Note: the PDK is modified. The flow below ran on ASAP7 with modified .lib files, in which the cells' delays, pin capacitances and power were randomly rescaled. The results are therefore not those of the original ASAP7. The other PDK files (.lef, .gds, wire RC) are unchanged.

$ cat config.mk
export PLATFORM = asap7
export DESIGN_NAME = issue_sequencer
export DESIGN_NICKNAME = d
export VERILOG_FILES = /design/src/rtl/issue_sequencer.sv
export SDC_FILE = /design/constraint.sdc
export NUM_CORES = 1
export LEC_CHECK = 0
export ABC_AREA = 1
export BC_NLDM_LIB_FILES = /design/modified/asap7sc7p5t_AO_RVT_FF_nldm_211120.lib /design/modified/asap7sc7p5t_INVBUF_RVT_FF_nldm_220122.lib /design/modified/asap7sc7p5t_OA_RVT_FF_nldm_211120.lib /design/modified/asap7sc7p5t_SIMPLE_RVT_FF_nldm_211120.lib /design/modified/asap7sc7p5t_SEQ_RVT_FF_nldm_220123.lib
export BUFFER_PORTS_ARGS = -buffer_cell BUFx2_ASAP7_75t_R
export CAP_MARGIN = 30
export CORE_AREA = 1.2 1.2 15.1 15.3
export CORNER = BC
export CTS_BUF_LIST = BUFx16f_ASAP7_75t_R
export CTS_CLUSTER_SIZE = 8
export DETAILED_ROUTE_END_ITERATION = 12
export DIE_AREA = 0 0 16.3 16.5
export PLACE_DENSITY = 0.72
export SKIP_LAST_GASP = 1
export SYNTH_ARGS = -nofsm -noshare
export SYNTH_HDL_FRONTEND = slang
export SYNTH_SLANG_ARGS = --single-unit
$ cat constraint.sdc
# times in ps, capacitances in fF
create_clock -name clk -period 930 [get_ports clk]
set_input_delay 46.5 -clock clk [delete_from_list [all_inputs] [get_ports clk]]
set_output_delay 46.5 -clock clk [all_outputs]
set_load 1 [all_outputs]
$ cat src/rtl/issue_sequencer.sv
// -----------------------------------------------------------------------------
// issue_sequencer
// Single-issue front-end sequencer for the Nebula RV32 core. Holds a two-stage
// pipeline between fetch and execute:
//   D stage : instruction presented to the registered instruction_decoder
//   I stage : instruction decoded by the decoder and awaiting issue
// It stalls FENCE until all outstanding memory operations drain, and it limits
// in-flight memory operations to MEM_MAX. On an illegal instruction it freezes
// the pipeline and holds a trap until flush.
//
// Ports
//   clk, n_rst              : clock, asynchronous active-low reset
//   f_valid/f_inst/f_pc     : fetch offer;  f_ready : D stage can accept
//   dec_instruction         : D-stage instruction to the decoder
//   dec_n_irdy              : active-low "D stage holds a valid instruction"
//   dec_n_stall             : active-low decoder hold
//   dec_inst_type/dec_fence/dec_n_bad_inst : decoder results for the I stage
//   ex_ready                : execute accepts this cycle
//   issue_valid/issue_pc    : I-stage instruction offered to execute
//   mem_done                : one memory operation completed
//   flush                   : redirect, empties the pipeline
//   trap/trap_pc            : illegal-instruction trap pending and its PC
//   fence_busy              : waiting for memory operations before a FENCE
//   mem_cnt                 : outstanding memory operations
// -----------------------------------------------------------------------------
module issue_sequencer #(
   parameter int unsigned MEM_MAX = 7
) (
   input  logic                           clk,
   input  logic                           n_rst,
   input  logic                           f_valid,
   input  logic [31:0]                    f_inst,
   input  logic [31:0]                    f_pc,
   output logic                           f_ready,
   output logic [31:0]                    dec_instruction,
   output logic                           dec_n_irdy,
   output logic                           dec_n_stall,
   input  logic [3:0]                     dec_inst_type,
   input  logic                           dec_fence,
   input  logic                           dec_n_bad_inst,
   input  logic                           ex_ready,
   output logic                           issue_valid,
   output logic [31:0]                    issue_pc,
   input  logic                           mem_done,
   input  logic                           flush,
   output logic                           trap,
   output logic [31:0]                    trap_pc,
   output logic                           fence_busy,
   output logic [$clog2(MEM_MAX+1)-1:0]   mem_cnt
);

   localparam int unsigned CW = $clog2(MEM_MAX + 1);
   localparam int unsigned XW = 32;

   typedef enum logic [1:0] {
      S_RUN         = 2'd0,
      S_FENCE_DRAIN = 2'd1,
      S_TRAP        = 2'd2
   } state_e;

   state_e          state_q,    state_d;
   logic            ir_valid_q, ir_valid_d;
   logic [XW-1:0]   ir_inst_q,  ir_inst_d;
   logic [XW-1:0]   ir_pc_q,    ir_pc_d;
   logic            i_valid_q,  i_valid_d;
   logic [XW-1:0]   i_pc_q,     i_pc_d;
   logic [XW-1:0]   trap_pc_q,  trap_pc_d;
   logic [CW-1:0]   mem_cnt_q,  mem_cnt_d;

   logic is_mem;
   logic cnt_zero;
   logic cnt_full;
   logic issue_ok;
   logic fire;
   logic advance;
   logic f_ready_c;
   logic accept;
   logic cnt_inc;
   logic cnt_dec;

   // Only the memory bit of the decoder type vector matters here.
   logic unused_inst_type;
   assign unused_inst_type = ^dec_inst_type[3:1];

   // Issue gating and pipeline handshake.
   always_comb begin
      is_mem    = dec_inst_type[0];
      cnt_zero  = (mem_cnt_q == '0);
      cnt_full  = (mem_cnt_q == CW'(MEM_MAX));
      // A FENCE waits for memory to drain; a load/store waits for a free slot.
      issue_ok  = i_valid_q
                & (state_q == S_RUN)
                & dec_n_bad_inst
                & ~(dec_fence & ~cnt_zero)
                & ~(is_mem & cnt_full);
      fire      = issue_ok & ex_ready;
      advance   = (state_q != S_TRAP) & (~i_valid_q | fire);
      f_ready_c = ~flush & (~ir_valid_q | advance);
      accept    = f_valid & f_ready_c;
      cnt_inc   = fire & is_mem;
      // A completion with nothing outstanding is ignored.
      cnt_dec   = mem_done & ~cnt_zero;
   end

   // Next-state logic for the pipeline registers, counter and FSM.
   always_comb begin
      state_d    = state_q;
      ir_valid_d = ir_valid_q;
      ir_inst_d  = ir_inst_q;
      ir_pc_d    = ir_pc_q;
      i_valid_d  = i_valid_q;
      i_pc_d     = i_pc_q;
      trap_pc_d  = trap_pc_q;
      mem_cnt_d  = mem_cnt_q;

      // Counter keeps running through flush: issued operations still complete.
      unique case ({cnt_inc, cnt_dec})
         2'b10:   mem_cnt_d = mem_cnt_q + CW'(1);
         2'b01:   mem_cnt_d = mem_cnt_q - CW'(1);
         default: mem_cnt_d = mem_cnt_q;
      endcase

      if (flush) begin
         ir_valid_d = 1'b0;
         i_valid_d  = 1'b0;
         state_d    = S_RUN;
      end else begin
         if (advance) begin
            i_valid_d = ir_valid_q;
            i_pc_d    = ir_pc_q;
         end

         // D refills from fetch whenever it is free or moving on.
         if (accept) begin
            ir_valid_d = 1'b1;
            ir_inst_d  = f_inst;
            ir_pc_d    = f_pc;
         end else if (advance) begin
            ir_valid_d = 1'b0;
         end

         unique case (state_q)
            S_RUN: begin
               if (i_valid_q & ~dec_n_bad_inst) begin
                  state_d   = S_TRAP;
                  trap_pc_d = i_pc_q;
               end else if (i_valid_q & dec_fence & ~cnt_zero) begin
                  state_d = S_FENCE_DRAIN;
               end
            end
            S_FENCE_DRAIN: begin
               // Leave on the edge where the count reaches zero, so the fence
               // issues in the very next cycle.
               if (mem_cnt_d == '0) state_d = S_RUN;
            end
            S_TRAP: begin
               state_d = S_TRAP;
            end
            default: begin
               state_d = S_RUN;
            end
         endcase
      end
   end

   // State registers.
   always_ff @(posedge clk or negedge n_rst) begin
      if (!n_rst) begin
         state_q    <= S_RUN;
         ir_valid_q <= 1'b0;
         ir_inst_q  <= '0;
         ir_pc_q    <= '0;
         i_valid_q  <= 1'b0;
         i_pc_q     <= '0;
         trap_pc_q  <= '0;
         mem_cnt_q  <= '0;
      end else begin
         state_q    <= state_d;
         ir_valid_q <= ir_valid_d;
         ir_inst_q  <= ir_inst_d;
         ir_pc_q    <= ir_pc_d;
         i_valid_q  <= i_valid_d;
         i_pc_q     <= i_pc_d;
         trap_pc_q  <= trap_pc_d;
         mem_cnt_q  <= mem_cnt_d;
      end
   end

   // Output mapping.
   assign f_ready         = f_ready_c;
   assign dec_instruction = ir_inst_q;
   assign dec_n_irdy      = ~ir_valid_q;
   assign dec_n_stall     = advance;
   assign issue_valid     = issue_ok;
   assign issue_pc        = i_pc_q;
   assign trap            = (state_q == S_TRAP);
   assign trap_pc         = trap_pc_q;
   assign fence_busy      = (state_q == S_FENCE_DRAIN);
   assign mem_cnt         = mem_cnt_q;

endmodule

$ cat asap7_excerpts/config.mk
# Some lines of asap7/config.mk
# The design's config.mk overrides what is set with ?=.
export DONT_USE_CELLS          = *x1p*_ASAP7* *xp*_ASAP7*
export DONT_USE_CELLS          += SDF* ICG*
export IO_PLACER_H             ?= M4
export IO_PLACER_V             ?= M5
export MIN_ROUTING_LAYER       ?= M2
export MIN_CLK_ROUTING_LAYER   ?= M4
export MAX_ROUTING_LAYER       ?= M7
$ cat asap7_excerpts/tech.lef
# Some lines of asap7/lef/asap7_tech_1x_201209.lef
LAYER M1
  TYPE ROUTING ;
  DIRECTION VERTICAL ;
  PITCH 0.036 ;
  WIDTH 0.018 ;
END M1
LAYER M2
  TYPE ROUTING ;
  DIRECTION HORIZONTAL ;
  WIDTH 0.018 ;
  PITCH 0.045 0.036 ;
END M2
LAYER M3
  TYPE ROUTING ;
  DIRECTION VERTICAL ;
  PITCH 0.036 ;
  WIDTH 0.018 ;
END M3
LAYER M4
  TYPE ROUTING ;
  DIRECTION HORIZONTAL ;
  PITCH 0.048 ;
  WIDTH 0.024 ;
END M4
LAYER M5
  TYPE ROUTING ;
  DIRECTION VERTICAL ;
  PITCH 0.048 ;
  WIDTH 0.024 ;
END M5
LAYER M6
  TYPE ROUTING ;
  DIRECTION HORIZONTAL ;
  PITCH 0.064 ;
  WIDTH 0.032 ;
END M6
LAYER M7
  TYPE ROUTING ;
  DIRECTION VERTICAL ;
  PITCH 0.064 ;
  WIDTH 0.032 ;
  TYPE ROUTING ;
  DIRECTION VERTICAL ;
END M7
# Some lines of asap7/lef/asap7sc7p5t_28_R_1x_220121a.lef
SITE asap7sc7p5t
  CLASS CORE ;
  SIZE 0.054 BY 0.270 ;
END asap7sc7p5t
$ cat asap7_excerpts/setRC.tcl
# Some lines of asap7/setRC.tcl
# Resistance in kohm and capacitance in fF, per um of wire. Final timing uses extracted values instead.
set_layer_rc -layer M2 -resistance 4.62311E-02 -capacitance 1.84542E-01
set_layer_rc -layer M3 -resistance 3.63251E-02 -capacitance 1.53955E-01
set_layer_rc -layer M4 -resistance 2.03083E-02 -capacitance 1.89434E-01
set_layer_rc -layer M5 -resistance 1.93005E-02 -capacitance 1.71593E-01
set_layer_rc -layer M6 -resistance 1.18619E-02 -capacitance 1.76146E-01
set_layer_rc -layer M7 -resistance 1.25311E-02 -capacitance 1.47030E-01
set_wire_rc -signal -resistance 3.23151E-02 -capacitance 1.73323E-01
set_wire_rc -clock -resistance 5.13971E-02 -capacitance 1.44549E-01
$ cat asap7_excerpts/modified/cells.lib
/* modified .lib (not the original values) */
/* An excerpt, not the whole library; the values are the modified ones that the flow read. Cells:
   for some kinds of gate, the type with the most total area after synthesis (run 1). It also covers
   part of the worst setup path after layout (run 1). Delay tables are given for some arcs of that
   path, cut to the rows and columns near its slews and loads. Of an arc's conditions, only those
   that set its delay on the path are kept. Further tables are examples, with their first few index
   points only. All files have the units and conditions of the first. Other cells, attributes and
   tables are omitted. */
/* /design/modified/asap7sc7p5t_AO_RVT_FF_nldm_211120.lib (modified) */
library (asap7sc7p5t_AO_RVT_FF_nldm_211120) {
  delay_model : table_lookup;
  capacitive_load_unit (1,ff);
  leakage_power_unit : "1pW";
  time_unit : "1ps";
  voltage_unit : "1V";
  input_threshold_pct_fall : 50;
  input_threshold_pct_rise : 50;
  nom_voltage : 0.77;
  output_threshold_pct_fall : 50;
  output_threshold_pct_rise : 50;
  slew_lower_threshold_pct_fall : 10;
  slew_lower_threshold_pct_rise : 10;
  slew_upper_threshold_pct_fall : 90;
  slew_upper_threshold_pct_rise : 90;
  lu_table_template (delay_template_7x7_x1) {
    variable_1 : input_net_transition;
    variable_2 : total_output_net_capacitance;
  }
  power_lut_template (power_template_7x7_x1) {
    variable_1 : input_transition_time;
    variable_2 : total_output_net_capacitance;
  }
  cell (AO21x1_ASAP7_75t_R) {
    area : 0.08748;
    leakage_power () {
      value : 198.477;
    }
    pin (Y) {
      direction : output;
      function : "(A1 * A2) + (B)";
      internal_power () {
        related_pin : "B";
        when : "(!A1 * !A2)";
        rise_power (power_template_7x7_x1) {
          index_1 ("5, 10");
          index_2 ("0.72, 1.44, 2.88");
          values ( \
            "0.163178, 0.170854, 0.177512", \
            "0.155342, 0.161659, 0.16855" \
          );
        }
      }
    }
    pin (A1) {
      direction : input;
      capacitance : 0.731609;
    }
    pin (A2) {
      direction : input;
      capacitance : 0.748324;
    }
    pin (B) {
      direction : input;
      capacitance : 0.748666;
    }
  }
  cell (AOI211x1_ASAP7_75t_R) {
    area : 0.17496;
    pin (Y) {
      direction : output;
      function : "(!A1 * !B * !C) + (!A2 * !B * !C)";
      timing () {
        related_pin : "C";
        timing_sense : negative_unate;
        timing_type : combinational;
        when : "(!A1 * A2 * !B)";
        cell_fall (delay_template_7x7_x1) {
          index_1 ("20, 40, 80");
          index_2 ("2.88, 5.76");
          values ( \
            "15.5274, 22.2824", \
            "20.0556, 28.2402", \
            "25.9987, 36.8875" \
          );
        }
      }
    }
    pin (A1) {
      direction : input;
      capacitance : 1.08061;
    }
    pin (A2) {
      direction : input;
      capacitance : 1.17646;
    }
    pin (B) {
      direction : input;
      capacitance : 1.15059;
    }
    pin (C) {
      direction : input;
      capacitance : 1.25042;
    }
  }
}
/* /design/modified/asap7sc7p5t_INVBUF_RVT_FF_nldm_220122.lib (modified) */
library (asap7sc7p5t_INVBUF_RVT_FF_nldm_211120) {
  lu_table_template (delay_template_7x7_x1) {
    variable_1 : input_net_transition;
    variable_2 : total_output_net_capacitance;
  }
  cell (BUFx2_ASAP7_75t_R) {
    area : 0.0729;
    leakage_power () {
      value : 198.311;
    }
    pin (Y) {
      direction : output;
      function : "A";
    }
    pin (A) {
      direction : input;
      capacitance : 0.577042;
    }
  }
  cell (BUFx6f_ASAP7_75t_R) {
    area : 0.1458;
    pin (Y) {
      direction : output;
      function : "A";
      timing () {
        related_pin : "A";
        timing_sense : positive_unate;
        timing_type : combinational;
        cell_fall (delay_template_7x7_x1) {
          index_1 ("40, 80, 160");
          index_2 ("46.08, 92.16");
          values ( \
            "46.4265, 67.7534", \
            "54.3414, 75.7242", \
            "65.3495, 86.5963" \
          );
        }
      }
    }
    pin (A) {
      direction : input;
      capacitance : 1.33316;
    }
  }
  cell (INVx1_ASAP7_75t_R) {
    area : 0.04374;
    leakage_power () {
      value : 63.2754;
    }
    pin (Y) {
      direction : output;
      function : "!A";
      timing () {
        related_pin : "A";
        timing_sense : negative_unate;
        timing_type : combinational;
        cell_rise (delay_template_7x7_x1) {
          index_1 ("5, 10, 20");
          index_2 ("0.72, 1.44");
          values ( \
            "8.7517, 12.0794", \
            "11.2422, 14.9131", \
            "14.7668, 19.6428" \
          );
        }
      }
    }
    pin (A) {
      direction : input;
      capacitance : 0.950365;
    }
  }
}
/* /design/modified/asap7sc7p5t_OA_RVT_FF_nldm_211120.lib (modified) */
library (asap7sc7p5t_OA_RVT_FF_nldm_211120) {
  lu_table_template (delay_template_7x7_x1) {
    variable_1 : input_net_transition;
    variable_2 : total_output_net_capacitance;
  }
  cell (OA21x2_ASAP7_75t_R) {
    area : 0.10206;
    leakage_power () {
      value : 185.877;
    }
    pin (Y) {
      direction : output;
      function : "(A1 * B) + (A2 * B)";
      timing () {
        related_pin : "A1";
        timing_sense : positive_unate;
        timing_type : combinational;
        cell_fall (delay_template_7x7_x1) {
          index_1 ("20, 40");
          index_2 ("1.44, 2.88, 5.76");
          values ( \
            "35.4457, 39.7731, 46.9313", \
            "41.5291, 45.997, 53.3811" \
          );
        }
      }
    }
    pin (A1) {
      direction : input;
      capacitance : 0.748212;
    }
    pin (A2) {
      direction : input;
      capacitance : 0.784673;
    }
    pin (B) {
      direction : input;
      capacitance : 0.769948;
    }
  }
}
/* /design/modified/asap7sc7p5t_SIMPLE_RVT_FF_nldm_211120.lib (modified) */
library (asap7sc7p5t_SIMPLE_RVT_FF_nldm_250407) {
  lu_table_template (delay_template_7x7) {
    variable_1 : input_net_transition;
    variable_2 : total_output_net_capacitance;
  }
  power_lut_template (power_template_7x7) {
    variable_1 : input_transition_time;
    variable_2 : total_output_net_capacitance;
  }
  cell (AND2x2_ASAP7_75t_R) {
    area : 0.08748;
    cell_leakage_power : 116.065;
    leakage_power () {
      value : 116.065;
    }
    pin (Y) {
      direction : output;
      function : "(A * B)";
    }
    pin (A) {
      direction : input;
      capacitance : 0.593803;
    }
    pin (B) {
      direction : input;
      capacitance : 0.605862;
    }
  }
  cell (AND2x4_ASAP7_75t_R) {
    area : 0.1458;
    pin (Y) {
      direction : output;
      function : "(A * B)";
      timing () {
        related_pin : "A";
        timing_sense : positive_unate;
        timing_type : combinational;
        cell_fall (delay_template_7x7) {
          index_1 ("10, 20, 40");
          index_2 ("46.08, 92.16");
          values ( \
            "54.8905, 89.5767", \
            "59.1511, 93.8382", \
            "66.0572, 100.78" \
          );
        }
      }
    }
    pin (A) {
      direction : input;
      capacitance : 1.1847;
    }
    pin (B) {
      direction : input;
      capacitance : 1.14166;
    }
  }
  cell (NAND2x1_ASAP7_75t_R) {
    area : 0.08748;
    cell_leakage_power : 105.153;
    leakage_power () {
      value : 105.153;
    }
    pin (Y) {
      direction : output;
      function : "(!A) + (!B)";
      timing () {
        related_pin : "A";
        timing_sense : negative_unate;
        timing_type : combinational;
        cell_rise (delay_template_7x7) {
          index_1 ("5, 10");
          index_2 ("0.72, 1.44");
          values ( \
            "11.9426, 15.0261", \
            "14.4667, 17.5686" \
          );
        }
      }
    }
    pin (A) {
      direction : input;
      capacitance : 1.48899;
    }
    pin (B) {
      direction : input;
      capacitance : 1.49116;
    }
  }
  cell (NOR2x1_ASAP7_75t_R) {
    area : 0.08748;
    cell_leakage_power : 64.6808;
    leakage_power () {
      value : 64.6808;
    }
    pin (Y) {
      direction : output;
      function : "(!A * !B)";
      timing () {
        related_pin : "B";
        timing_sense : negative_unate;
        timing_type : combinational;
        cell_rise (delay_template_7x7) {
          index_1 ("160, 320");
          index_2 ("0.72, 1.44");
          values ( \
            "23.6656, 31.4163", \
            "30.6393, 40.7353" \
          );
        }
      }
      internal_power () {
        related_pin : "B";
        rise_power (power_template_7x7) {
          index_1 ("5, 10");
          index_2 ("0.72, 1.44");
          values ( \
            "0.845027, 0.864555", \
            "0.823314, 0.839509" \
          );
        }
      }
    }
    pin (A) {
      direction : input;
      capacitance : 1.22017;
    }
    pin (B) {
      direction : input;
      capacitance : 1.23669;
    }
  }
  cell (OR4x1_ASAP7_75t_R) {
    area : 0.10206;
    cell_leakage_power : 150.238;
    leakage_power () {
      value : 150.238;
    }
    pin (Y) {
      direction : output;
      function : "(A) + (B) + (C) + (D)";
      timing () {
        related_pin : "A";
        timing_sense : positive_unate;
        timing_type : combinational;
        cell_rise (delay_template_7x7) {
          index_1 ("5, 10, 20");
          index_2 ("0.72, 1.44");
          values ( \
            "17.8223, 21.5021", \
            "20.3688, 24.0531", \
            "23.8791, 27.6368" \
          );
        }
      }
    }
    pin (A) {
      direction : input;
      capacitance : 0.7489;
    }
    pin (B) {
      direction : input;
      capacitance : 0.699555;
    }
    pin (C) {
      direction : input;
      capacitance : 0.698061;
    }
    pin (D) {
      direction : input;
      capacitance : 0.718705;
    }
  }
  cell (TIEHIx1_ASAP7_75t_R) {
    area : 0.04374;
    cell_leakage_power : 1.33186;
    leakage_power () {
      value : 1.33186;
    }
    pin (H) {
      direction : output;
      function : "1";
    }
  }
  cell (XOR2x2_ASAP7_75t_R) {
    area : 0.16038;
    cell_leakage_power : 373.796;
    leakage_power () {
      value : 373.796;
    }
    pin (Y) {
      direction : output;
      function : "(A * !B) + (!A * B)";
      timing () {
        related_pin : "A";
        timing_sense : non_unate;
        timing_type : combinational;
        cell_rise (delay_template_7x7) {
          index_1 ("5, 10");
          index_2 ("1.44, 2.88");
          values ( \
            "27.9304, 31.0563", \
            "29.7045, 32.8354" \
          );
        }
      }
    }
    pin (A) {
      direction : input;
      capacitance : 1.09541;
    }
    pin (B) {
      direction : input;
      capacitance : 1.18991;
    }
  }
}
/* /design/modified/asap7sc7p5t_SEQ_RVT_FF_nldm_220123.lib (modified) */
library (asap7sc7p5t_SEQ_RVT_FF_nldm_220123) {
  lu_table_template (delay_template_7x7) {
    variable_1 : input_net_transition;
    variable_2 : total_output_net_capacitance;
  }
  power_lut_template (passive_power_template_7x1) {
    variable_1 : input_transition_time;
  }
  cell (DFFASRHQNx1_ASAP7_75t_R) {
    area : 0.37908;
    leakage_power () {
      value : 337.488;
    }
    pin (QN) {
      direction : output;
      function : "IQN";
      timing () {
        related_pin : "CLK";
        timing_sense : non_unate;
        timing_type : rising_edge;
        cell_fall (delay_template_7x7) {
          index_1 ("5, 10, 20");
          index_2 ("2.88, 5.76, 11.52");
          values ( \
            "87.4348, 105.449, 134.501", \
            "90.3107, 108.32, 137.37", \
            "95.5553, 113.565, 142.611" \
          );
        }
      }
    }
    pin (CLK) {
      direction : input;
      capacitance : 0.56353;
      internal_power () {
        when : "(!D * !RESETN * !SETN * !QN)";
        rise_power (passive_power_template_7x1) {
          index_1 ("5, 10");
          values ( \
            "0.351225, 0.346143" \
          );
        }
      }
    }
    pin (D) {
      direction : input;
      capacitance : 0.69824;
    }
    pin (RESETN) {
      direction : input;
      capacitance : 0.899258;
    }
    pin (SETN) {
      direction : input;
      capacitance : 1.3042;
    }
    ff (IQN,IQNN) {
      clear : "!SETN";
      clocked_on : "CLK";
      next_state : "!D";
      preset : "!RESETN";
    }
  }
}
# results with the modified .lib
== Cells and area after synthesis (run 1), for the excerpt's cell types ==
{| class="wikitable"
|+ Cells by type
! library cell !! count !! total area (um^2)
|-
| DFFASRHQNx1 || 135 || 51.176
|-
| NOR2x1 || 104 || 9.098
|-
| AO21x1 || 101 || 8.835
|-
| INVx1 || 112 || 4.899
|-
| OA21x2 || 34 || 3.470
|-
| NAND2x1 || 37 || 3.237
|-
| BUFx2 || 16 || 1.166
|-
| BUFx6f || 8 || 1.166
|-
| AND2x2 || 6 || 0.525
|-
| AOI211x1 || 3 || 0.525
|-
| XOR2x2 || 1 || 0.160
|-
| AND2x4 || 1 || 0.146
|-
| OR4x1 || 1 || 0.102
|-
| TIEHIx1 || 1 || 0.044
|-
| types not in the excerpt (9) || 21 || 2.304
|-
| all cells || 581 || 86.853
|}

== Worst setup path after layout (run 1), arc by arc ==
With extracted wires. A load is pins plus wire; the timer also models wire resistance, so a delay can differ from the table's value at that load.

* Path type: flip-flop to flip-flop
* Launch clock arrival: 54.0 ps

{| class="wikitable"
|+ Arcs
! library cell !! timing arc !! edges !! wire delay to the input (ps) !! input slew (ps) !! fanout !! output load (fF) !! cell delay (ps) !! arrival at the output (ps)
|-
| DFFASRHQNx1 || CLK -> QN || rise -> fall || 0.0 || 10.8 || 8 || 9.61 || 127.4 || 181.4
|-
| AND2x2 || A -> Y || fall -> fall || 1.3 || 115.9 || 2 || 2.37 || 50.4 || 233.1
|-
| AOI21x1 || A2 -> Y || fall -> rise || 0.1 || 16.4 || 2 || 2.41 || 14.2 || 247.5
|-
| AOI211x1 || C -> Y || rise -> fall || 0.2 || 26.0 || 4 || 4.40 || 20.4 || 268.2
|-
| AOI21x1 || A2 -> Y || fall -> rise || 0.6 || 52.8 || 2 || 3.49 || 23.6 || 292.4
|-
| NOR2x2 || B -> Y || rise -> fall || 0.2 || 41.4 || 5 || 4.26 || 21.9 || 314.5
|-
| OA21x2 || A1 -> Y || fall -> fall || 0.2 || 26.5 || 2 || 1.86 || 38.6 || 353.3
|-
| AND2x4 || A -> Y || fall -> fall || 0.1 || 18.2 || 49 || 55.29 || 46.9 || 400.3
|-
| BUFx6f || A -> Y || fall -> fall || 31.1 || 139.5 || 81 || 90.02 || 54.0 || 485.4
|-
| NOR2x1 || B -> Y || fall -> rise || 54.8 || 192.3 || 1 || 1.01 || 28.4 || 568.7
|-
| AO21x1 || B -> Y || rise -> rise || 0.1 || 42.1 || 1 || 0.74 || 16.7 || 585.4
|}

* Arrival time: 585.5 ps
* Required time: 956.3 ps
* Path slack: 370.9 ps

# results with the modified .lib
==> out/results.md, run 1 <==
Logic synthesis
* synthesis-stage register bit count: 135
* largest cells by area after synthesis: DFFASRHQNx1_ASAP7_75t_R (59%), NOR2x1_ASAP7_75t_R (10%), AO21x1_ASAP7_75t_R (10%)
* number of standard cells after synthesis: 581
* proportion of synthesized chip area in sequential cells: 58.9%
* top-area cell type share of the netlist area: 58.9%
* count of cell types in the netlist: 23
* post-synthesis area per instance: 0.149 µm²
* Synth area leader: DFFASRHQNx1_ASAP7_75t_R
* warnings from Yosys: 1
* summed instance area of the synthesized netlist: 86.9 µm²

Finish
* post-route non-filler standard cell count: 1067
* Layout fillers: 1006
* ratio of cells with drive above 1 in the final layout: 33.2%
* most frequent cells in the layout: BUFx2_ASAP7_75t_R (242), DFFASRHQNx1_ASAP7_75t_R (135), TIEHIx1_ASAP7_75t_R (135), INVx1_ASAP7_75t_R (119), NOR2x1_ASAP7_75t_R (104)
* diode insertion count for antenna repair: 0
* Area Overhead vs Synth: 35.7%
* number of nets at the end of the flow: 1029
* most common cell after layout, fill and taps aside: BUFx2_ASAP7_75t_R

Floorplanning
* standard-cell rows: 51
* I/O Pins: 181
* chip height: 16.5 µm
* die area: 269 µm²
* initial core utilization: 45.6%
* Floorplan Core Area: 190 µm²
* Die Width: 16.3 µm

Global routing
* M2 track utilization from global routing: 17.1%
* GR Layer Usage M4: 3.81%
* GR Util All Layers: 7.98%
* largest net degree at the start of global routing: 82
* Congestion Overflow GR: 0
* vias in the first global route: 5843
* most used routing layer in global routing: M2
* global-route wire length before repair: 2760 µm
* GR Util M3: 15.7%

Route
* count of vias placed by the detailed router: 6069
* antenna-violating nets left: 0
* DR vias/cell: 5.69
* DRC violations left: 0
* routed wirelength normalized by instance count: 1.60 µm
* iteration-0 DRC count of the detailed router: 131
* Detailed Route WL: 1710 µm
* drt pass-1 iters: 4

Worst setup path
* Cell Chain, Critical Path: AND2x2, AOI21x1, AOI211x1, AOI21x1, NOR2x2, OA21x2, AND2x4, BUFx6f, NOR2x1, AO21x1
* Reg2Reg Setup Slack: 371 ps
* data required time at the worst endpoint: 956 ps
* element type at the critical path start: flip-flop
* capturing point of the worst reg2reg path: ir_pc_q[25]
* Critical Setup Path Class: reg2reg
* highest-delay cell along the critical path: DFFASRHQNx1_ASAP7_75t_R
* element type at the critical path end: flip-flop
* number of cell instances on the worst register-to-register path: 10
* data arrival time of the critical path: 585 ps
* RR Startpoint: mem_cnt[0]
* most used cell along the critical path: AOI21x1_ASAP7_75t_R
* largest driver fanout on the critical path: 81
* largest stage delay on the critical path: 127 ps

Clock tree
* TritonCTS clock tree: done
* maximum buffer depth of the clock tree: 2
* CTS buffer count: 17
* insertion delay of the later-clocked pin in the worst-skew pair: 54 ps
* clk root buf: BUFx16f_ASAP7_75t_R
* Num Clock Sinks: 135
* clock-pin slew on the worst setup and hold paths: 11 ps
* number of buffers inserted by post-CTS setup repair: 0
* post-cts resize count: 0
* H-tree depth reported by CTS: 4
* cts-stage hold buffer count: 66

Timing
* final critical-path required period: 559 ps
* share of the clock period used by the worst path: 60.1%
* Max Clk Rate: 1.79 GHz
* count of final max-slew check failures: 0
* worst clock skew on the final layout: 5.01 ps
* Setup Total Neg Slack: 0 ps
* RSZ-0062 raised after global routing: false
* Worst-Margin Slew: 206 ps
* final hold violation count: 0
* headroom to the max-slew limit: 35.7%
* final setup violation count: 0

Place
* routability-driven placement congestion ratio: 0.554
* placed cell count: 970
* IO buf count: 177
* dpl hpwl: 1240 µm

Power and ir drop
* peak ir drop on the vdd network: 2280 µV
* leak pwr: 102 nW
* cell area power density: 7430 mW/mm²

Hold path
* kind of path behind the tightest hold check: in2async

Outcome
* outcome: finished clean

Run
* max_cap viols: 0

[worst max-delay path: cells and delay by family, from the launching register on]
kind | cells | cell delay (ps)
simple gates | 4 | 148
flops | 1 | 127
compound gates | 5 | 114
buf+inv | 1 | 54
[state kept, by name, indices dropped and copies added (netlist names)]
register         count
dec_instruction     32
i_valid_q            1
ir_pc_q             32
ir_valid_q           1
issue_pc            32
mem_cnt              3
state_q              2
trap_pc             32
[synthesized netlist by cell type (all sizes together)]
cell type  number
DFFASRHQN     135
AOI211          3
AOI21           7
OA21           34
OAI21           1
BUF            30
OR4             1
TIEHI           1
AO21          101
AO31            1
INV           113
XOR2            1
AND2            7
AND3            1
NOR2          105
OA211           1
AND4            2
NAND2          37
[stage by stage]
stage               instance area [µm²]  total power [W]  worst slack [ps]  utilization [%]  hold WS (ps)
floorplan                          92.7         0.000501               560                -          14.9
global placement                    106         0.000583               420             55.8          55.3
detailed placement                  107         0.000587               416             56.1          40.0
CTS                                 118         0.000881               407             61.9          6.59
global route                        118         0.000905               361             61.9          7.17
finish                              118         0.000876               371             61.9          4.79
[layer usage]
| metal | share of wire (%) | wire length, µm |
|---|---|---|
| M3 | 46 | 785 |
| M2 | 37 | 625 |
| M4 | 12 | 204 |
| M6 | 0 | 0 |
| M5 | 5.3 | 90 |
| M7 | 0 | 0 |
[worst max-delay path by stage]
stage                     from             endpoint  slack, ps  cells after the start
floorplan           mem_cnt[1]         issue_pc[10]        560                     10
global placement    mem_cnt[0]         issue_pc[19]        420                      9
detailed placement  mem_cnt[0]         issue_pc[20]        416                      9
CTS                 mem_cnt[0]          issue_pc[3]        407                      9
global route        mem_cnt[0]  dec_instruction[21]        361                     10
finish              mem_cnt[0]          ir_pc_q[25]        371                     10
[power breakdown]
group	total [W]	switching, W	internal, W
sequential	0.000326	0.0000432	0.000283
clock	0.000288	0.000106	0.000182
combinational	0.000261	0.000120	0.000141
total	0.000876	0.000269	0.000607
[cells by family (layout without fill, tap and decap cells)]
logic type / after synthesis / count (layout) / synth area share, %
compound gates: 148 / 148 / 16.2
buf+inv: 143 / 393 / 9.00
simple gates: 153 / 153 / 15.6
flops: 135 / 135 / 58.9
other cells: 1 / 135 / 0.0504
xor+xnor: 1 / 1 / 0.185
[final cells by class]
| type | instances | area, µm² | share of cell area, % |
|---|---|---|---|
| flip-flops and latches | 135 | 51.2 | 43.4 |
| inverters | 113 | 4.96 | 4.21 |
| tie cells | 135 | 5.90 | 5.01 |
| multi-input cells | 302 | 27.8 | 23.6 |
| repair buffers | 249 | 18.8 | 15.9 |
| clock inverters | 14 | 0.787 | 0.668 |
| clock buffers | 17 | 5.45 | 4.63 |
| well taps | 102 | 2.97 | 2.52 |
(Power assumes the default switching activity.)
==> inputs of run 2 (changes only) <==
==> constraint.sdc (replaced) <==
# times in ps, capacitances in fF
create_clock -name clk -period 565 [get_ports clk]
set_input_delay 28.25 -clock clk [delete_from_list [all_inputs] [get_ports clk]]
set_output_delay 28.25 -clock clk [all_outputs]
set_load 1 [all_outputs]
# results with the modified .lib
==> out/results.md, run 2 (synthesized netlist as in run 1, its figures left out) <==
Outcome
* outcome: finished with violations, was finished clean
* failing checks: hold timing

Global routing
* largest net degree at the start of global routing: 76, was 82
* GR Util All Layers: 8.33%, was 7.98%
* global-route wire length before repair: 2880 µm, was 2760 µm
* Congestion Overflow GR: 0, unchanged
* vias in the first global route: 6237, was 5843

Power and ir drop
* combinational share of power: 29.5%, was 29.8%
* Total Power Consumption: 0.00149 W, was 0.000876 W
* net switching power of the design: 0.000466 W, was 0.000269 W
* peak ir drop on the vdd network: 3550 µV, was 2280 µV
* relative contribution of sequential cells to total power: 36.0%, was 37.3%
* cell area power density: 12000 mW/mm², was 7430 mW/mm²
* leak pwr: 112 nW, was 102 nW
* share of power burned in the clock network: 34.4%, was 32.9%
* Net Sw Frac: 31.2%, was 30.7%
* internal power of the cells: 0.00103 W, was 0.000607 W

Route
* routed length on M2: 627 µm, was 625 µm
* Detailed Route WL: 1780 µm, was 1710 µm
* routed length on M3: 839 µm, was 785 µm
* antenna-violating nets left: 0, unchanged
* iteration-0 DRC count of the detailed router: 134, was 131
* DRC violations left: 0, unchanged
* routed wirelength normalized by instance count: 1.55 µm, was 1.60 µm
* count of vias placed by the detailed router: 6409, was 6069
* M4 wire len: 218 µm, was 204 µm
* DR vias/cell: 5.58, was 5.69
* drt pass-1 iters: 4, unchanged
* top metal layer carrying routed signals: M5, unchanged

Clock tree
* clk root buf: BUFx16f_ASAP7_75t_R, unchanged
* maximum buffer depth of the clock tree: 2, unchanged
* CTS buffer count: 17, unchanged
* TritonCTS clock tree: done, unchanged
* post-cts resize count: 0, unchanged
* Num Clock Sinks: 135, unchanged
* cts-stage hold buffer count: 131, was 66
* number of buffers inserted by post-CTS setup repair: 0, unchanged
* H-tree depth reported by CTS: 4, unchanged
* insertion delay of the later-clocked pin in the worst-skew pair: 58 ps, was 54 ps
* clock-pin slew on the worst setup and hold paths: 12 ps, was 11 ps

Finish
* Area Overhead vs Synth: 43.3%, was 35.7%
* utilization after layout: 65.4%, was 61.9%
* ratio of cells with drive above 1 in the final layout: 39.0%, was 33.2%
* number of nets at the end of the flow: 1109, was 1029
* most frequent cells in the layout: BUFx2_ASAP7_75t_R (315), DFFASRHQNx1_ASAP7_75t_R (135), TIEHIx1_ASAP7_75t_R (135), INVx1_ASAP7_75t_R (112), NOR2x1_ASAP7_75t_R (104), was BUFx2_ASAP7_75t_R (242), DFFASRHQNx1_ASAP7_75t_R (135), TIEHIx1_ASAP7_75t_R (135), INVx1_ASAP7_75t_R (119), NOR2x1_ASAP7_75t_R (104)
* diode insertion count for antenna repair: 0, unchanged
* post-route non-filler standard cell count: 1148, was 1067
* most common cell after layout, fill and taps aside: BUFx2_ASAP7_75t_R, unchanged

Floorplanning
* die area: 269 µm², unchanged
* Floorplan Core Area: 190 µm², unchanged
* initial core utilization: 45.6%, unchanged
* chip height: 16.5 µm, unchanged
* I/O Pins: 181, unchanged
* Die Width: 16.3 µm, unchanged
* standard-cell rows: 51, unchanged

Worst setup path
* highest-delay cell along the critical path: DFFASRHQNx1_ASAP7_75t_R, unchanged
* data arrival time of the critical path: 510 ps, was 585 ps
* number of cell instances on the worst register-to-register path: 10, unchanged
* most used cell along the critical path: AOI21x1_ASAP7_75t_R, unchanged
* data required time at the worst endpoint: 595 ps, was 956 ps
* largest stage delay on the critical path: 127 ps, about the same
* element type at the critical path end: flip-flop, unchanged
* Reg2Reg Setup Slack: 84 ps, was 371 ps
* largest driver fanout on the critical path: 34, was 81
* Cell Chain, Critical Path: AND2x2, AOI21x1, AOI211x1, AOI21x1, NOR2x2, OA21x2, AND2x4, BUFx6f, NOR2x1, AO21x1, unchanged
* RR Startpoint: mem_cnt[0], unchanged
* Worst Setup SP: mem_cnt[0], unchanged
* Critical Setup Path Class: reg2reg, unchanged
* capturing point of the worst reg2reg path: dec_instruction[6], was ir_pc_q[25]
* element type at the critical path start: flip-flop, unchanged

Timing
* worst clock skew on the final layout: 9.93 ps, was 5.01 ps
* Setup Total Neg Slack: 0 ps, unchanged
* final critical-path required period: 481 ps, was 559 ps
* Max Clk Rate: 2.08 GHz, was 1.79 GHz
* final setup violation count: 0, unchanged
* final-layout worst hold slack: -0.0595 ps, was 4.79 ps
* final hold violation count: 2, was 0
* headroom to the max-slew limit: 52.9%, was 35.7%
* count of final max-slew check failures: 0, unchanged
* share of the clock period used by the worst path: 85.1%, was 60.1%
* RSZ-0062 raised after global routing: false, unchanged
* Worst-Margin Slew: 151 ps, was 206 ps

Place
* placed cell count: 977, was 970
* routability-driven placement congestion ratio: 0.551, was 0.554
* dpl hpwl: 1260 µm, was 1240 µm
* IO buf count: 177, unchanged

Run
* max_cap viols: 0, unchanged

Hold path
* kind of path behind the tightest hold check: in2async, unchanged

run 2: per-stage QoR:
stage	hold WS, ps	setup WS, ps	cell area (µm²)
finish	-0.0595	84.5	124
global placement	37.0	113	107
floorplan	-3.36	195	92.7
detailed placement	37.2	112	108
global route	-0.127	66.2	124
CTS	1.86	106	124
run 2: routing by layer:
metal  global-route usage (%)  vias to the layer above
M1                          -                     2539
M2                       17.7                     3357
M3                       16.5                      403
M4                       3.85                      110
M5                       3.01                        0
M6                          0                        0
M7                          0                        -
run 2: power by group through the flow:
| stage | Combinational (W) | Clock (W) | Sequential (W) |
|---|---|---|---|
| final | 0.000441 | 0.000514 | 0.000538 |
| after floorplan | 0.000290 | 0 | 0.000535 |
| after global placement | 0.000417 | 0 | 0.000544 |
| after global routing | 0.000467 | 0.000531 | 0.000543 |
| after detailed placement | 0.000421 | 0 | 0.000545 |
| after CTS | 0.000443 | 0.000517 | 0.000538 |
run 2: area by class of cell:
type | instances | area (µm²)
clock buffers | 18 | 5.77
clock inverters | 14 | 1.04
fillers | 1000 | 65.9
inverters | 113 | 4.96
multi-input cells | 302 | 27.8
flip-flops and latches | 135 | 51.2
well taps | 102 | 2.97
tie cells | 135 | 5.90
repair buffers | 329 | 24.8
run 2: worst max path at each step:
stage | slack [ps] | depth (start not counted) | end
final | 84 | 10 | dec_instruction[6]
after global routing | 66 | 10 | dec_instruction[12]
after CTS | 106 | 10 | dec_instruction[4]
after detailed placement | 112 | 10 | dec_instruction[7]
after global placement | 113 | 10 | dec_instruction[16]
after floorplan | 195 | 10 | issue_pc[10]
run 2: critical path, delay by kind of cell (launching register included):
| family | cells | cell delay (ps) |
|---|---|---|
| buf+inv | 1 | 47 |
| compound gates | 5 | 112 |
| flops | 1 | 127 |
| simple gates | 4 | 129 |
==> inputs of run 3 (changes only) <==
--- a/config.mk
+++ b/config.mk
@@ -15,6 +15,7 @@
 export CTS_CLUSTER_SIZE = 8
 export DETAILED_ROUTE_END_ITERATION = 12
 export DIE_AREA = 0 0 16.3 16.5
+export GPL_TIMING_DRIVEN = 0
 export PLACE_DENSITY = 0.72
 export SKIP_LAST_GASP = 1
 export SYNTH_ARGS = -nofsm -noshare
# results with the modified .lib
==> out/results.md, run 3 (synthesized netlist as in run 1, its figures left out) <==
Floorplanning
* Die Width: 16.3 µm, unchanged
* I/O Pins: 181, unchanged
* die area: 269 µm², unchanged
* chip height: 16.5 µm, unchanged
* initial core utilization: 45.6%, unchanged
* standard-cell rows: 51, unchanged
* Floorplan Core Area: 190 µm², unchanged

Finish
* area of the multi-input gates: 27.8 µm², about the same
* Area Overhead vs Synth: 45.7%, was 43.3%
* number of nets at the end of the flow: 1121, was 1109
* area taken by flip-flops and latches: 51.2 µm², unchanged
* Layout fillers: 976, was 1000
* ratio of cells with drive above 1 in the final layout: 39.4%, was 39.0%
* diode insertion count for antenna repair: 0, unchanged
* most frequent cells in the layout: BUFx2_ASAP7_75t_R (324), DFFASRHQNx1_ASAP7_75t_R (135), TIEHIx1_ASAP7_75t_R (135), INVx1_ASAP7_75t_R (114), NOR2x1_ASAP7_75t_R (104), was BUFx2_ASAP7_75t_R (315), DFFASRHQNx1_ASAP7_75t_R (135), TIEHIx1_ASAP7_75t_R (135), INVx1_ASAP7_75t_R (112), NOR2x1_ASAP7_75t_R (104)
* most common cell after layout, fill and taps aside: BUFx2_ASAP7_75t_R, unchanged
* utilization after layout: 66.5%, was 65.4%

Route
* routed wirelength normalized by instance count: 1.60 µm, was 1.55 µm
* Detailed Route WL: 1860 µm, was 1780 µm
* routed length on M2: 650 µm, was 627 µm
* count of vias placed by the detailed router: 6496, was 6409
* drt pass-1 iters: 4, unchanged
* iteration-0 DRC count of the detailed router: 83, was 134
* M4 wire len: 220 µm, was 218 µm
* DR vias/cell: 5.60, was 5.58
* routed length on M3: 884 µm, was 839 µm
* antenna-violating nets left: 0, unchanged
* DRC violations left: 0, unchanged

Worst setup path
* largest driver fanout on the critical path: 10, was 34
* Reg2Reg Setup Slack: 165 ps, was 84 ps
* RR Startpoint: mem_cnt[1], was mem_cnt[0]
* number of cell instances on the worst register-to-register path: 10, unchanged
* data required time at the worst endpoint: 590 ps, was 595 ps
* data arrival time of the critical path: 424 ps, was 510 ps
* element type at the critical path start: flip-flop, unchanged
* Worst Setup SP: mem_cnt[1], was mem_cnt[0]
* Critical Setup Path Class: reg2reg, unchanged
* capturing point of the worst reg2reg path: issue_pc[10], was dec_instruction[6]
* element type at the critical path end: flip-flop, unchanged

Power and ir drop
* relative contribution of sequential cells to total power: 34.3%, was 36.0%
* net switching power of the design: 0.000460 W, was 0.000466 W
* leak pwr: 117 nW, was 112 nW
* share of power burned in the clock network: 36.6%, was 34.4%
* cell area power density: 12300 mW/mm², was 12000 mW/mm²
* Total Power Consumption: 0.00155 W, was 0.00149 W
* internal power of the cells: 0.00109 W, was 0.00103 W
* peak ir drop on the vdd network: 3880 µV, was 3550 µV
* Net Sw Frac: 29.6%, was 31.2%
* combinational share of power: 29.1%, was 29.5%

Clock tree
* H-tree depth reported by CTS: 4, unchanged
* post-cts resize count: 0, unchanged
* Num Clock Sinks: 135, unchanged
* insertion delay of the later-clocked pin in the worst-skew pair: 55 ps, was 58 ps
* TritonCTS clock tree: done, unchanged
* CTS buffer count: 17, unchanged
* maximum buffer depth of the clock tree: 2, unchanged
* clock-pin slew on the worst setup and hold paths: 11 ps, was 12 ps
* clk root buf: BUFx16f_ASAP7_75t_R, unchanged

Global routing
* Congestion Overflow GR: 0, unchanged
* global-route wire length before repair: 2960 µm, was 2880 µm
* GR Util All Layers: 8.64%, was 8.33%
* largest net degree at the start of global routing: 52, was 76
* vias in the first global route: 6314, was 6237

Timing
* share of the clock period used by the worst path: 70.7%, was 85.1%
* final hold violation count: 0, was 2
* headroom to the max-slew limit: 53.0%, was 52.9%
* final-layout worst hold slack: 2.27 ps, was -0.0595 ps
* Setup Total Neg Slack: 0 ps, unchanged
* RSZ-0062 raised after global routing: false, unchanged
* Max Clk Rate: 2.50 GHz, was 2.08 GHz
* final setup violation count: 0, unchanged
* min setup slack post-route: 165 ps, was 84.5 ps
* Worst-Margin Slew: 150 ps, was 151 ps
* worst clock skew on the final layout: 5.92 ps, was 9.93 ps
* count of final max-slew check failures: 0, unchanged
* final critical-path required period: 400 ps, was 481 ps

Place
* IO buf count: 177, unchanged
* dpl hpwl: 1350 µm, was 1260 µm
* routability-driven placement congestion ratio: 0.530, was 0.551
* minimum setup slack after placement: 172 ps, was 112 ps

Run
* max_cap viols: 0, unchanged

Hold path
* kind of path behind the tightest hold check: in2async, unchanged

Outcome
* outcome: finished clean, was finished with violations

-- run 3: final cells by class --
| class | count | share of cell area, % |
|---|---|---|
| Timing Repair Buffer | 311 | 18.3 |
| Clock inverter | 10 | 0.495 |
| Sequential cell | 135 | 40.4 |
| Multi-Input combinational cell | 302 | 22.0 |
| Tie cell | 135 | 4.67 |
| Tap cell | 102 | 2.35 |
| Buffer | 30 | 2.26 |
| Inverter | 113 | 3.92 |
| Clock buffer | 22 | 5.58 |
-- run 3: repair_timing --
item | in CTS | in global routing
setup buffers | 0 | 0
hold endpoints to repair | 103 | 0
hold buffers | 132 | 0
endpoints found under the setup margin | 0 | 0
-- run 3: metal layers --
metal  vias to the layer above  part of all wire, %  track usage, %
M4                         113                   12            4.12
M1                        2563                    -               -
M2                        3420                   35            17.5
M3                         400                   48            17.7
M6                           0                    0               0
M5                           0                  5.3            3.23
M7                           -                    0               0
-- run 3: power groups by stage --
stage,clock [W],sequential (W),combinational (W)
final,0.000568,0.000533,0.000453
after global routing,0.000584,0.000538,0.000478
after CTS,0.000573,0.000533,0.000456
after detailed placement,0,0.000539,0.000434
after global placement,0,0.000541,0.000430
after floorplan,0,0.000535,0.000290
-- run 3: metrics by stage --
stage          std cells  area [µm²]
2_1_floorplan        715        92.7
3_3_place_gp         994         109
3_5_place_dp         996         109
4_1_cts             1160         127
5_1_grt             1160         127
6_report            1160         127
-- run 3: worst max path at each step --
stage,endpoint,cells past startpoint
floorplan,issue_pc[10],10
global placement,issue_pc[22],10
detailed placement,issue_pc[18],10
CTS,issue_pc[22],10
global route,issue_pc[20],10
finish,issue_pc[10],10
-- run 3: critical path: stages, from the launching register on --
cell	delay, ps
DFFASRHQNx1_ASAP7_75t_R	102
AND2x2_ASAP7_75t_R	39
AOI21x1_ASAP7_75t_R	14
AOI211x1_ASAP7_75t_R	21
AOI21x1_ASAP7_75t_R	24
NOR2x2_ASAP7_75t_R	20
AND2x2_ASAP7_75t_R	25
BUFx3_ASAP7_75t_R	27
BUFx3_ASAP7_75t_R	37
NAND2x1_ASAP7_75t_R	22
OA21x2_ASAP7_75t_R	34
